File: src/rtl/alarm_pkg.sv
// alarm_pkg: shared beeper state type and default board timing
package alarm_pkg;
  typedef enum logic [1:0] {IDLE, ON, OFF} beeper_state_t;
  localparam int DEF_TONE_HALF = 2;
  localparam int DEF_BEEP_ON = 8;
  localparam int DEF_BEEP_OFF = 4;
  localparam int DEF_NUM_BEEPS = 3;
  localparam int DEF_CNT_W = 16;
endpackage

File: src/rtl/alarm_beeper_tone_gen.sv
// tone_gen: square-wave tone flop; restart forces a fresh high half-period, !en silences
module tone_gen #(
  parameter int TONE_HALF = 2,
  parameter int CNT_W = 16
) (
  input  logic clk,
  input  logic rst,
  input  logic en,
  input  logic restart,
  output logic tone
);
  logic [CNT_W-1:0] tc;
  always_ff @(posedge clk) begin
    if (rst || !(en || restart)) begin
      tc <= '0;
      tone <= 1'b0;
    end else if (restart) begin
      tc <= '0;
      tone <= 1'b1;
    end else if (tc == CNT_W'(TONE_HALF - 1)) begin
      tc <= '0;
      tone <= ~tone;
    end else begin
      tc <= tc + 1'b1;
    end
  end
endmodule

File: src/rtl/alarm_beeper.sv
// alarm_beeper: start pulse launches NUM_BEEPS tone bursts; stop aborts (ALARM_BEEPER_RETRIGGER_EN: start restarts a running pattern)
module alarm_beeper
  import alarm_pkg::*;
#(
  parameter int TONE_HALF = DEF_TONE_HALF,
  parameter int BEEP_ON = DEF_BEEP_ON,
  parameter int BEEP_OFF = DEF_BEEP_OFF,
  parameter int NUM_BEEPS = DEF_NUM_BEEPS,
  parameter int CNT_W = DEF_CNT_W
) (
  input  logic clk,
  input  logic rst,
  input  logic start,
  input  logic stop,
  output logic buzzer,
  output logic active,
  output logic done
);
  localparam int BC_W = $clog2(NUM_BEEPS + 1);
`ifdef ALARM_BEEPER_RETRIGGER_EN
  localparam bit RETRIG = 1'b1;
`else
  localparam bit RETRIG = 1'b0;
`endif
  beeper_state_t state, state_n;
  logic [CNT_W-1:0] ph, ph_n;
  logic [BC_W-1:0] bc, bc_n;
  logic restart, en, active_n, done_n, last_beep;
  assign last_beep = bc == BC_W'(NUM_BEEPS);
  always_ff @(posedge clk) begin
    if (rst) begin
      state <= IDLE;
      ph <= '0;
      bc <= '0;
      active <= 1'b0;
      done <= 1'b0;
    end else begin
      state <= state_n;
      ph <= ph_n;
      bc <= bc_n;
      active <= active_n;
      done <= done_n;
    end
  end
  always_comb begin
    state_n = state;
    ph_n = ph + 1'b1;
    bc_n = bc;
    restart = 1'b0;
    if (stop) begin
      state_n = IDLE;
      ph_n = '0;
      bc_n = '0;
    end else if (start && (state == IDLE || RETRIG)) begin
      state_n = ON;
      ph_n = '0;
      bc_n = BC_W'(1);
      restart = 1'b1;
    end else if (state == IDLE) begin
      ph_n = '0;
    end else if (state == ON && ph == CNT_W'(BEEP_ON - 1)) begin
      state_n = OFF;
      ph_n = '0;
    end else if (state == OFF && ph == CNT_W'(BEEP_OFF - 1)) begin
      state_n = last_beep ? IDLE : ON;
      ph_n = '0;
      bc_n = last_beep ? '0 : bc + 1'b1;
      restart = !last_beep;
    end
  end
  // only an unaborted OFF->IDLE exit counts as completion
  always_comb begin
    en = state_n == ON;
    active_n = state_n != IDLE;
    done_n = state == OFF && state_n == IDLE && !stop;
  end
  tone_gen #(.TONE_HALF(TONE_HALF), .CNT_W(CNT_W)) u_tone (
    .clk(clk),
    .rst(rst),
    .en(en),
    .restart(restart),
    .tone(buzzer)
  );
endmodule
File: config.mk
export PLATFORM = asap7
export DESIGN_NAME = alarm_beeper
export DESIGN_NICKNAME = d
export VERILOG_FILES = /design/src/rtl/alarm_pkg.sv /design/src/rtl/alarm_beeper_tone_gen.sv /design/src/rtl/alarm_beeper.sv
export SDC_FILE = /design/constraint.sdc
export NUM_CORES = 1
export LEC_CHECK = 0
export ABC_AREA = 1
export BUFFER_PORTS_ARGS = -buffer_cell BUFx2_ASAP7_75t_R
export CAP_MARGIN = 20
export CORE_ASPECT_RATIO = 0.7
export CORE_MARGIN = 1.5
export CORE_UTILIZATION = 61
export CORNER = BC
export CTS_CLUSTER_DIAMETER = 50
export DETAILED_ROUTE_END_ITERATION = 10
export MAX_ROUTING_LAYER = M5
export PLACE_DENSITY = 0.81
export SETUP_SLACK_MARGIN = 2.0
export SLEW_MARGIN = 40
export SYNTH_ARGS = -nofsm -noshare
export SYNTH_HDL_FRONTEND = slang
export SYNTH_SLANG_ARGS = --single-unit
File: constraint.sdc
# times in ps, capacitances in fF
create_clock -name clk -period 310 [get_ports clk]
set_clock_uncertainty 15 [all_clocks]
set_input_delay 62 -clock clk [delete_from_list [all_inputs] [get_ports clk]]
set_output_delay 62 -clock clk [all_outputs]
set_load 0.5 [all_outputs]
File: asap7_excerpts/config.mk
# Excerpt of asap7/config.mk
# A value set with ?= is a default, which the design's own settings replace.
export DONT_USE_CELLS          = *x1p*_ASAP7* *xp*_ASAP7*
export DONT_USE_CELLS          += SDF* ICG*
export IO_PLACER_H             ?= M4
export IO_PLACER_V             ?= M5
export PLACE_DENSITY ?= 0.60
export MIN_ROUTING_LAYER       ?= M2
export MIN_CLK_ROUTING_LAYER   ?= M4
export MAX_ROUTING_LAYER       ?= M7
File: asap7_excerpts/tech.lef
# Excerpt of asap7/lef/asap7_tech_1x_201209.lef
LAYER M1
  TYPE ROUTING ;
  DIRECTION VERTICAL ;
  PITCH 0.036 ;
  WIDTH 0.018 ;
END M1
LAYER M2
  TYPE ROUTING ;
  DIRECTION HORIZONTAL ;
  WIDTH 0.018 ;
  PITCH 0.045 0.036 ;
END M2
LAYER M3
  TYPE ROUTING ;
  DIRECTION VERTICAL ;
  PITCH 0.036 ;
  WIDTH 0.018 ;
END M3
LAYER M4
  TYPE ROUTING ;
  DIRECTION HORIZONTAL ;
  PITCH 0.048 ;
  WIDTH 0.024 ;
END M4
LAYER M5
  TYPE ROUTING ;
  DIRECTION VERTICAL ;
  PITCH 0.048 ;
  WIDTH 0.024 ;
END M5
LAYER M6
  TYPE ROUTING ;
  DIRECTION HORIZONTAL ;
  PITCH 0.064 ;
  WIDTH 0.032 ;
END M6
LAYER M7
  TYPE ROUTING ;
  DIRECTION VERTICAL ;
  PITCH 0.064 ;
  WIDTH 0.032 ;
  TYPE ROUTING ;
  DIRECTION VERTICAL ;
END M7
# Excerpt of asap7/lef/asap7sc7p5t_28_R_1x_220121a.lef
SITE asap7sc7p5t
  CLASS CORE ;
  SIZE 0.054 BY 0.270 ;
END asap7sc7p5t
File: asap7_excerpts/setRC.tcl
# Excerpt of asap7/setRC.tcl
# Resistance in kohm and capacitance in fF, per um of wire. Final timing uses extracted values instead.
set_layer_rc -layer M2 -resistance 4.62311E-02 -capacitance 1.84542E-01
set_layer_rc -layer M3 -resistance 3.63251E-02 -capacitance 1.53955E-01
set_layer_rc -layer M4 -resistance 2.03083E-02 -capacitance 1.89434E-01
set_layer_rc -layer M5 -resistance 1.93005E-02 -capacitance 1.71593E-01
set_layer_rc -layer M6 -resistance 1.18619E-02 -capacitance 1.76146E-01
set_layer_rc -layer M7 -resistance 1.25311E-02 -capacitance 1.47030E-01
set_wire_rc -signal -resistance 3.23151E-02 -capacitance 1.73323E-01
set_wire_rc -clock -resistance 5.13971E-02 -capacitance 1.44549E-01
File: asap7_excerpts/cells.lib
/* Parts of the Liberty data used for synthesis and timing (excerpt, values as in the source).
   Cells: for some kinds of gate, the type with the most instances after synthesis (run 1). It also
   covers part of the worst setup path after synthesis (run 1). Some of that path's arcs have their
   delay table, with only the index points near the path's slews and loads. The other tables are
   samples, cut to their first index points. Units and nominal conditions, the same in each file,
   are given once. Everything else is left out. */
/* asap7/lib/NLDM/asap7sc7p5t_INVBUF_RVT_FF_nldm_220122.lib.gz */
library (asap7sc7p5t_INVBUF_RVT_FF_nldm_211120) {
  delay_model : table_lookup;
  capacitive_load_unit (1,ff);
  leakage_power_unit : "1pW";
  time_unit : "1ps";
  voltage_unit : "1V";
  nom_temperature : 0;
  nom_voltage : 0.77;
  operating_conditions (PVT_0P77V_0C) {
    process : 1;
    temperature : 0;
    voltage : 0.77;
  }
  lu_table_template (delay_template_7x7_x1) {
    variable_1 : input_net_transition;
    variable_2 : total_output_net_capacitance;
  }
  cell (BUFx12f_ASAP7_75t_R) {
    area : 0.26244;
    pin (Y) {
      direction : output;
      function : "A";
      max_capacitance : 368.64;
      timing () {
        related_pin : "A";
        timing_sense : positive_unate;
        timing_type : combinational;
        cell_rise (delay_template_7x7_x1) {
          index_1 ("40, 80");
          index_2 ("11.52, 23.04, 46.08");
          values ( \
            "21.0962, 24.3763, 30.2871", \
            "25.5927, 28.9187, 34.8112" \
          );
        }
      }
    }
    pin (A) {
      direction : input;
      capacitance : 2.60175;
    }
  }
  cell (INVx1_ASAP7_75t_R) {
    area : 0.04374;
    leakage_power () {
      value : 32.6162;
    }
    pin (Y) {
      direction : output;
      function : "!A";
      max_capacitance : 46.08;
      timing () {
        related_pin : "A";
        timing_sense : negative_unate;
        timing_type : combinational;
        cell_rise (delay_template_7x7_x1) {
          index_1 ("10, 20, 40");
          index_2 ("1.44, 2.88, 5.76");
          values ( \
            "8.77241, 12.5882, 20.1878", \
            "11.5546, 16.0743, 23.6779", \
            "15.3862, 21.4407, 30.6086" \
          );
        }
      }
    }
    pin (A) {
      direction : input;
      capacitance : 0.683716;
    }
  }
}
/* asap7/lib/NLDM/asap7sc7p5t_OA_RVT_FF_nldm_211120.lib.gz */
library (asap7sc7p5t_OA_RVT_FF_nldm_211120) {
  lu_table_template (delay_template_7x7_x1) {
    variable_1 : input_net_transition;
    variable_2 : total_output_net_capacitance;
  }
  cell (OAI21x1_ASAP7_75t_R) {
    area : 0.11664;
    pin (Y) {
      direction : output;
      function : "(!A1 * !A2) + (!B)";
      max_capacitance : 46.08;
      timing () {
        related_pin : "A2";
        timing_sense : negative_unate;
        timing_type : combinational;
        cell_fall (delay_template_7x7_x1) {
          index_1 ("10, 20, 40");
          index_2 ("2.88, 5.76, 11.52");
          values ( \
            "11.5487, 17.3292, 28.7951", \
            "13.3661, 19.3591, 30.8321", \
            "16.1787, 22.8269, 34.9538" \
          );
        }
      }
    }
    pin (A1) {
      direction : input;
      capacitance : 1.23921;
    }
    pin (A2) {
      direction : input;
      capacitance : 1.07892;
    }
    pin (B) {
      direction : input;
      capacitance : 1.37889;
    }
  }
}
/* asap7/lib/NLDM/asap7sc7p5t_SIMPLE_RVT_FF_nldm_211120.lib.gz */
library (asap7sc7p5t_SIMPLE_RVT_FF_nldm_250407) {
  lu_table_template (delay_template_7x7) {
    variable_1 : input_net_transition;
    variable_2 : total_output_net_capacitance;
  }
  cell (AND3x1_ASAP7_75t_R) {
    area : 0.08748;
    cell_leakage_power : 64.4823;
    leakage_power () {
      value : 64.4823;
    }
    pin (Y) {
      direction : output;
      function : "(A * B * C)";
      max_capacitance : 46.08;
    }
    pin (A) {
      direction : input;
      capacitance : 0.653322;
    }
    pin (B) {
      direction : input;
      capacitance : 0.612447;
    }
    pin (C) {
      direction : input;
      capacitance : 0.645417;
    }
  }
  cell (NAND2x1_ASAP7_75t_R) {
    area : 0.08748;
    cell_leakage_power : 73.0228;
    leakage_power () {
      value : 73.0228;
    }
    pin (Y) {
      direction : output;
      function : "(!A) + (!B)";
      max_capacitance : 46.08;
    }
    pin (A) {
      direction : input;
      capacitance : 1.07898;
    }
    pin (B) {
      direction : input;
      capacitance : 1.08055;
    }
  }
  cell (NAND2x2_ASAP7_75t_R) {
    area : 0.1458;
    pin (Y) {
      direction : output;
      function : "(!A) + (!B)";
      max_capacitance : 92.16;
      timing () {
        related_pin : "B";
        timing_sense : negative_unate;
        timing_type : combinational;
        cell_fall (delay_template_7x7) {
          index_1 ("5, 10, 20, 40");
          index_2 ("2.88, 5.76");
          values ( \
            "6.74077, 9.7204", \
            "8.18775, 11.2237", \
            "10.1078, 13.9841", \
            "12.4305, 17.5801" \
          );
        }
      }
    }
    pin (A) {
      direction : input;
      capacitance : 2.09909;
    }
    pin (B) {
      direction : input;
      capacitance : 2.22176;
    }
  }
  cell (NOR2x1_ASAP7_75t_R) {
    area : 0.08748;
    cell_leakage_power : 45.8729;
    leakage_power () {
      value : 45.8729;
    }
    pin (Y) {
      direction : output;
      function : "(!A * !B)";
      max_capacitance : 46.08;
    }
    pin (A) {
      direction : input;
      capacitance : 1.08944;
    }
    pin (B) {
      direction : input;
      capacitance : 1.10419;
    }
  }
}
/* asap7/lib/NLDM/asap7sc7p5t_SEQ_RVT_FF_nldm_220123.lib */
library (asap7sc7p5t_SEQ_RVT_FF_nldm_220123) {
  lu_table_template (delay_template_7x7) {
    variable_1 : input_net_transition;
    variable_2 : total_output_net_capacitance;
  }
  power_lut_template (passive_power_template_7x1) {
    variable_1 : input_transition_time;
  }
  cell (DFFHQNx1_ASAP7_75t_R) {
    area : 0.2916;
    leakage_power () {
      value : 150.698;
    }
    pin (QN) {
      direction : output;
      function : "IQN";
      max_capacitance : 46.08;
      timing () {
        related_pin : "CLK";
        timing_sense : non_unate;
        timing_type : rising_edge;
        cell_rise (delay_template_7x7) {
          index_1 ("5, 10");
          index_2 ("2.88, 5.76");
          values ( \
            "42.5329, 51.6495", \
            "44.0722, 53.2093" \
          );
        }
      }
    }
    pin (CLK) {
      direction : input;
      capacitance : 0.52201;
      internal_power () {
        when : "(!D * !QN)";
        fall_power (passive_power_template_7x1) {
          index_1 ("5, 10");
          values ( \
            "0.729938, 0.724046" \
          );
        }
      }
    }
    pin (D) {
      direction : input;
      capacitance : 0.62135;
    }
    ff (IQN,IQNN) {
      clocked_on : "CLK";
      next_state : "!D";
    }
  }
}
### The excerpt's cells in the synthesized netlist (run 1)

Cells by type:

| cell | number | area of all instances (µm²) |
|---|---|---|
| DFFHQNx1 | 39 | 11.372 |
| INVx1 | 37 | 1.618 |
| NOR2x1 | 27 | 2.362 |
| NAND2x1 | 18 | 1.575 |
| AND3x1 | 15 | 1.312 |
| OAI21x1 | 7 | 0.816 |
| NAND2x2 | 3 | 0.437 |
| BUFx12f | 1 | 0.262 |
| other types (18) | 79 | 10.352 |
| all cells | 226 | 30.108 |

### Cell delays on the worst setup path before layout (run 1)

No wires, ideal clock.

| start of the path | value |
|---|---|
| path type | flip-flop to flip-flop |
| clock arrival at the launching flip-flop | 0.0 ps |

Arcs:

| cell | arc | transitions | slew at the input (ps) | load (fF) | cell delay (ps) |
|---|---|---|---|---|---|
| DFFHQNx1 | CLK->QN | rise->rise | 0.0 | 4.97 | 47.6 |
| AND4x1 | A->Y | rise->rise | 37.6 | 2.22 | 31.7 |
| NAND2x2 | B->Y | rise->fall | 19.8 | 4.19 | 11.8 |
| INVx1 | A->Y | fall->rise | 15.5 | 2.44 | 13.2 |
| AND3x1 | A->Y | rise->rise | 18.0 | 1.59 | 22.4 |
| OAI21x1 | A2->Y | rise->fall | 14.2 | 5.44 | 17.5 |
| NAND3x2 | C->Y | fall->rise | 29.6 | 9.12 | 30.2 |
| BUFx12f | A->Y | rise->rise | 40.8 | 19.31 | 23.4 |
| AOI21x1 | B->Y | rise->fall | 15.8 | 0.62 | 7.2 |

| at the end point | value |
|---|---|
| data arrival time | 205.0 ps |
| data required time | 284.0 ps |
| slack | 78.9 ps |

==> metrics.txt, run 1 <==
status=finished, final reports clean; layout cell share with drive strength beyond 1=24.5%; # fillers=around 250; Setup Fix Bufs, Post-CTS=0; antenna-violating nets left=0; post-synthesis register bit count=39; DRC viols=0; worst-margin pin slew=101 ps; Pint=224 uW; post-CTS sizing=0; final hold violation count=0; Final GP Congestion=~0.55; CTS buffer count=5; Buf/Inv on CP=1; Syn Nets=230; post-synthesis sequential area ratio=37.8%; # Max-Cap Violations=0; # setup viols final=0; die area=101 um^2; placed cells=272; register area=11.4 um^2; final net count=around 240; Routed WL per cell=1.34 um; Yosys top cell area share=a little under two fifths; Slew HR=68.3%; crit-path max FO=16; GRT overflow=0; Setup Slack @ Placement=53.4 ps; # IOs=7; mean post-synth cell area=about 0.13 um^2; min Tclk post-route=between 200 and 300 ps; via count=~1,800; commonest non-fill, non-tap cell in the layout=DFFHQNx1; CTS tree=done; RSZ-0062 raised after global routing=no; Worst Path Required=330 ps; Slew Viols, Final=0; setup_tns=0 ps; total leakage power=0.0188 uW; DR pass1 iterations=2; crit path kind=flop to flop; pwr dens=about 9300 nW/um^2; Area Growth Syn to Fin=6.05%; count of non-filler cells in the finished layout=279; Gate power share=5.6%; Initial Utilization=63.4%; core area=47.5 um^2; final worst slack=53.8 ps; hpwl dp=298 um; post-synthesis async set-or-reset flop share=0%; htree depth=2; Area contributors post-synth=DFFHQNx1, NOR2x1, INVx1; clk slew on worst S/H paths=between 20 and 30 ps; Worst path top cell family by delay=simple AND/OR/NAND/NOR gates; leading area contributor after synthesis=DFFHQNx1; Slowest-stage cell, CP=NAND3x2; CTS Buffer Depth=2; Clock Power Share=29.9%; CTS sink count=39; CTS Hold Bufs=0; Final period util=82.7%; Synthesis Warnings=1; total power=296 uW; Total GRT Usage=6.53%; # rows=21; sequential share of power=roughly 64%; Critical Path End Type=flop; mapped cell area=about 30 um^2; Ant. Diodes=0; CTS root buf=BUFx2; largest net degree at the start of global routing=17; Fmax=3900 MHz; Via density=6.30; most used flip-flop cell after synthesis=DFFHQNx1; HP Class=input port to flop; Syn Inst Count=226; Synth cell types=26; PortBufs=6; vias in the first global route=1,571; multi-input logic area=16.7 um^2; switch share=24.4%; first-pass GRT wire length=660 um; Sw Pwr=roughly 72 uW; worst-skew pair later-pin latency=39 ps; delay of the slowest critical-path stage=56 ps; Iteration-0 DRC Markers=45; CP Cell Sequence=AND4x1 -> NAND2x2 -> INVx1 -> AND3x1 -> OAI21x1 -> NAND3x2 -> NOR2x1; die span in x=11.4 um; Worst Path Arrival=276 ps; die height=8.88 um; Peak VDD IR=3.22 mV; startpoint types=flop; WL final=373 um; commonest non-fill, non-tap cells in the layout=DFFHQNx1, INVx1, NOR2x1, NAND2x1, AND3x1
==> cell families (layout without fill, tap and decap cells) <==
| logic type | Yosys count | after routing | share of synthesized area [%] |
|---|---|---|---|
| simple gates | 106 | 106 | 38.5 |
| buf+inv | 41 | 52 | 6.92 |
| flops | 39 | 39 | 37.8 |
| compound gates | 28 | 28 | 10.4 |
| xor+xnor | 12 | 12 | 6.39 |
==> registers in the layout (all words and copies together) (netlist names) <==
signal / flops
active: 1
state: 2
bc: 2
u_tone.tone: 1
ph: 16
done: 1
u_tone.tc: 16
==> power groups by stage <==
stage / logic [uW] / clock network (uW) / registers [uW]
floorplan: 15.1 / 0 / 199
global placement: 16.7 / 0 / 199
detailed placement: 16.8 / 0 / 199
CTS: 16.8 / 89.0 / 191
global route: 17.5 / 94.9 / 191
finish: 16.7 / 88.7 / 191
==> cell type report <==
class	count	share of cell area, %
Tap cell	42	3.84
Inverter	39	5.43
Sequential cell	39	35.6
Multi-Input combinational cell	146	52.1
Clock inverter	1	0.228
Clock buffer	6	1.37
Timing Repair Buffer	6	1.37
==> worst paths after layout <==
| path | startpoint | endpoint | slack [ps] | cells past startpoint |
|---|---|---|---|---|
| max reg2reg | ph[8]$_SDFF_PP0_ | u_tone.tc[12]$_SDFF_PP0_ | 54 | 7 |
| min reg2reg | ph[14]$_SDFF_PP0_ | ph[14]$_SDFF_PP0_ | 25 | 1 |
| max | ph[8]$_SDFF_PP0_ | u_tone.tc[12]$_SDFF_PP0_ | 54 | 7 |
| min | rst | active$_SDFF_PP0_ | 18 | 2 |
==> synth_stat cells (4+ instances only) <==
| master | instances |
|---|---|
| AO21x1 | 5 |
| AND2x2 | 5 |
| OAI21x1 | 7 |
| OA21x2 | 7 |
| NAND2x1 | 18 |
| NAND3x1 | 6 |
| NOR2x2 | 9 |
| INVx1 | 37 |
| XOR2x2 | 9 |
| NOR3x1 | 4 |
| DFFHQNx1 | 39 |
| AND4x1 | 8 |
| AND3x1 | 15 |
| NOR2x1 | 27 |
| AOI21x1 | 8 |
==> metal layers <==
metal / vias up / share of wire, % / global-route usage, % / wire [um]
M5: 0 / 1.9 / 1.09 / 7
M4: 9 / 6.4 / 2.24 / 24
M7: - / 0 / - / 0
M6: 0 / 0 / - / 0
M1: 739 / - / - / -
M3: 74 / 42 / 8.26 / 156
M2: 935 / 50 / 13.1 / 185
==> stage by stage <==
step                area [um^2]  util (%)  hold WS (ps)
detailed placement         31.4      66.2          23.8
finish                     31.9      67.3          18.3
global placement           31.4      66.2          23.3
global route               31.9      67.3          16.6
floorplan                  30.1         -          22.1
CTS                        31.9      67.3          18.0
Note: power is estimated with default switching activity, not from simulation.
==> inputs of run 2 (changes only) <==
--- a/config.mk
+++ b/config.mk
@@ -5,17 +5,17 @@
 export SDC_FILE = /design/constraint.sdc
 export NUM_CORES = 1
 export LEC_CHECK = 0
-export ABC_AREA = 1
+export ABC_AREA = 0
 export BUFFER_PORTS_ARGS = -buffer_cell BUFx2_ASAP7_75t_R
 export CAP_MARGIN = 20
 export CORE_ASPECT_RATIO = 0.7
 export CORE_MARGIN = 1.5
-export CORE_UTILIZATION = 61
+export CORE_UTILIZATION = 55
 export CORNER = BC
 export CTS_CLUSTER_DIAMETER = 50
 export DETAILED_ROUTE_END_ITERATION = 10
 export MAX_ROUTING_LAYER = M5
-export PLACE_DENSITY = 0.81
+export PLACE_DENSITY = 0.77
 export SETUP_SLACK_MARGIN = 2.0
 export SLEW_MARGIN = 40
 export SYNTH_ARGS = -nofsm -noshare
==> constraint.sdc (replaced) <==
# times in ps, capacitances in fF
create_clock -name clk -period 218 [get_ports clk]
set_clock_uncertainty 15 [all_clocks]
set_input_delay 43.6 -clock clk [delete_from_list [all_inputs] [get_ports clk]]
set_output_delay 43.6 -clock clk [all_outputs]
set_load 0.5 [all_outputs]
==> metrics.txt, run 2 <==
Gate power share=3.8% (-1.8 points); Worst Path Arrival=229 ps (-48 ps); Synth cell types=28 (+7.7%); Slew HR=89.5% (+21 points); clk slew on worst S/H paths=28 ps (+2 ps); commonest non-fill, non-tap cell in the layout=DFFHQNx1; synth cell count leaders=DFFHQNx1, NAND2x1, AND3x1, INVx1, OR2x2; wl on M2=197 um (+6.5%); commonest non-fill, non-tap cells in the layout=DFFHQNx1, BUFx3, NAND2x1, AND3x1; post-synthesis async set-or-reset flop share=0% (unchanged); placed cells=263 (-3.3%); count of non-filler cells in the finished layout=274 (-1.8%); DR pass1 iterations=2 (unchanged); PortBufs=6 (unchanged); Clock Power Share=36.5% (+6.6 points); worst-margin pin slew=33.7 ps (-67.7 ps); Syn Inst Count=185 (-18%); startpoint types=flop; Total GRT Usage=7.59% (+1.1 points); die area=99.0 um^2 (-2.2%); layout cell share with drive strength beyond 1=42.3% (+18 points); Area contributors post-synth=DFFHQNx1, NAND2x1, AND3x1; most common cell in the netlist=DFFHQNx1; final hold violation count=0 (unchanged); Pint=357 uW (+59%); # Max-Cap Violations=0 (unchanged); Synthesis Warnings=1 (unchanged); CTS sink count=39 (unchanged); Peak VDD IR=5.00 mV (+55%); Iteration-0 DRC Markers=41 (-8.9%); Initial Utilization=59.4% (-4.1 points); CTS tree=done; crit path from=ph[3]$_SDFF_PP0_; # IOs=7 (unchanged); CTS buffer count=5 (unchanged); min-delay src=rst; RSZ-0062 raised after global routing=yes; largest net degree at the start of global routing=14 (-3); core area=44.3 um^2 (-6.6%); Ant. Diodes=0 (unchanged); first-pass GRT wire length=751 um (+14%); GRT overflow=0 (unchanged); CTS Buffer Depth=2 (unchanged); via count=1,840 (+4.7%); mean post-synth cell area=0.142 um^2 (+6.8%); mapped cell area=26.3 um^2 (-13%); Critical Path End Type=flop; biggest regs=ph (16), u_tone.tc (16); CTS root buf=BUFx2; most used flip-flop cell after synthesis=DFFHQNx1; DRC viols=0 (unchanged); Reg-to-Reg Start=ph[3]$_SDFF_PP0_; Routed M4 length=40 um (+67%); post-synthesis sequential area ratio=43.2% (+5.4 points); status=finished, final reports clean; Slew Viols, Final=0 (unchanged); Final period util=97.7% (+15 points); Final GP Congestion=0.606 (+11%); # fillers=199 (-21%); Via density=6.72 (+6.6%); hpwl dp=351 um (+18%); Syn Nets=189 (-18%); post-synthesis register bit count=39 (unchanged); htree depth=2 (unchanged); Routed WL per cell=1.64 um (+22%); total power=453 uW (+53%); vias in the first global route=1,690 (+7.6%); pwr dens=14,200 nW/um^2 (+53%); CTS Hold Bufs=0 (unchanged); die height=8.79 um (-1.0%); min Tclk post-route=213 ps (-43.3 ps); Area Growth Syn to Fin=21.2%; # setup viols final=0 (unchanged); # rows=20 (-4.8%); Sw Pwr=96.4 uW (+33%); Yosys top cell area share=43.2% (+5.4 points); worst-skew pair later-pin latency=40 ps (about the same); Worst Path Required=234 ps (-96 ps); Fmax=4700 MHz (+20%); total leakage power=0.0243 uW (+29%); crit path kind=flop to flop; antenna-violating nets left=0 (unchanged); setup_tns=0 ps (unchanged); HP Class=input port to flop; switch share=21.3% (-3.2 points); die span in x=11.3 um (-1.1%); sequential share of power=59.7% (-4.7 points); wire length on M3=203 um (+30%); crit-path max FO=7 (-9); WL final=448 um (+20%); Hold Worst Slack=11.0 ps (-7.31 ps); final net count=237 (-1.7%); leading area contributor after synthesis=DFFHQNx1
[run 2: cell types whose count changed in the layout (fill, tap and decap cells not counted), moves of 6 or more]
cell / delta
NAND3x1: -6
NOR2x2: -9
OR3x1: +7
AND3x1: +8
AOI21x1: -7
INVx1: -25
NAND2x1: +6
OR2x2: +8
NOR2x1: -24
BUFx3: +34
[run 2: cell families (layout without fill, tap and decap cells)]
family,after synthesis,after routing,synth area share [%]
compound gates,11,11,4.49
xor+xnor,10,10,6.09
buf+inv,15,64,3.55
flops,39,39,43.2
simple gates,110,110,42.7
[run 2: area by class of cell]
type	count	area [um^2]	area share, %
Multi-Input combinational cell	131	14.0	44.0
Sequential cell	39	11.4	35.7
Timing Repair Buffer	44	3.99	12.5
Tap cell	40	1.17	3.66
Clock buffer	8	0.787	2.47
Inverter	12	0.525	1.65
[run 2: metal layers]
metal / track usage [%] / share of wire, %
M2: 14.6 / 44
M3: 10.3 / 45
M4: 2.06 / 8.9
M5: 1.61 / 1.3
M6: - / 0
M7: - / 0
[run 2: power groups by stage]
stage	Sequential, uW	Combinational, uW	Clock (uW)
floorplan	282	12.3	0
global placement	281	16.7	0
detailed placement	282	17.0	0
CTS	270	17.2	166
global route	271	18.0	173
finish	270	17.3	166
[run 2: final timing paths]
| kind | endpoint | cells past startpoint | slack [ps] |
|---|---|---|---|
| max | u_tone.tc[12]$_SDFF_PP0_ | 6 | 5 |
| min | state[0]$_SDFF_PP0_ | 3 | 11 |
| max reg2reg | u_tone.tc[12]$_SDFF_PP0_ | 6 | 5 |
| min reg2reg | ph[10]$_SDFF_PP0_ | 2 | 37 |
[run 2: metrics by stage]
stage          cell area (um^2)  setup WS, ps  utilization (%)
3_3_place_gp               30.8          4.12             69.4
5_1_grt                    31.9       -0.0514             72.0
2_1_floorplan              26.3         -14.3                -
3_5_place_dp               30.8        -0.373             69.4
6_report                   31.9          5.09             72.0
4_1_cts                    31.7          1.26             71.4
[run 2: critical path, cell delays in order (launching register included)]
cell and delay, ps:
DFFHQNx1 47, AND4x1 26, AND4x2 30, AO21x2 20, AND5x2 27, BUFx6f 17
AND3x4 19
[run 2: timing repair]
item / CTS / global route
endpoints found under the setup margin: 7 / 19
setup buffers: 1 / 2
gates resized for setup: 1 / 3
endpoints found under the hold margin: 0 / 0
pin swaps: 1 / 7
gates cloned: 0 / 0
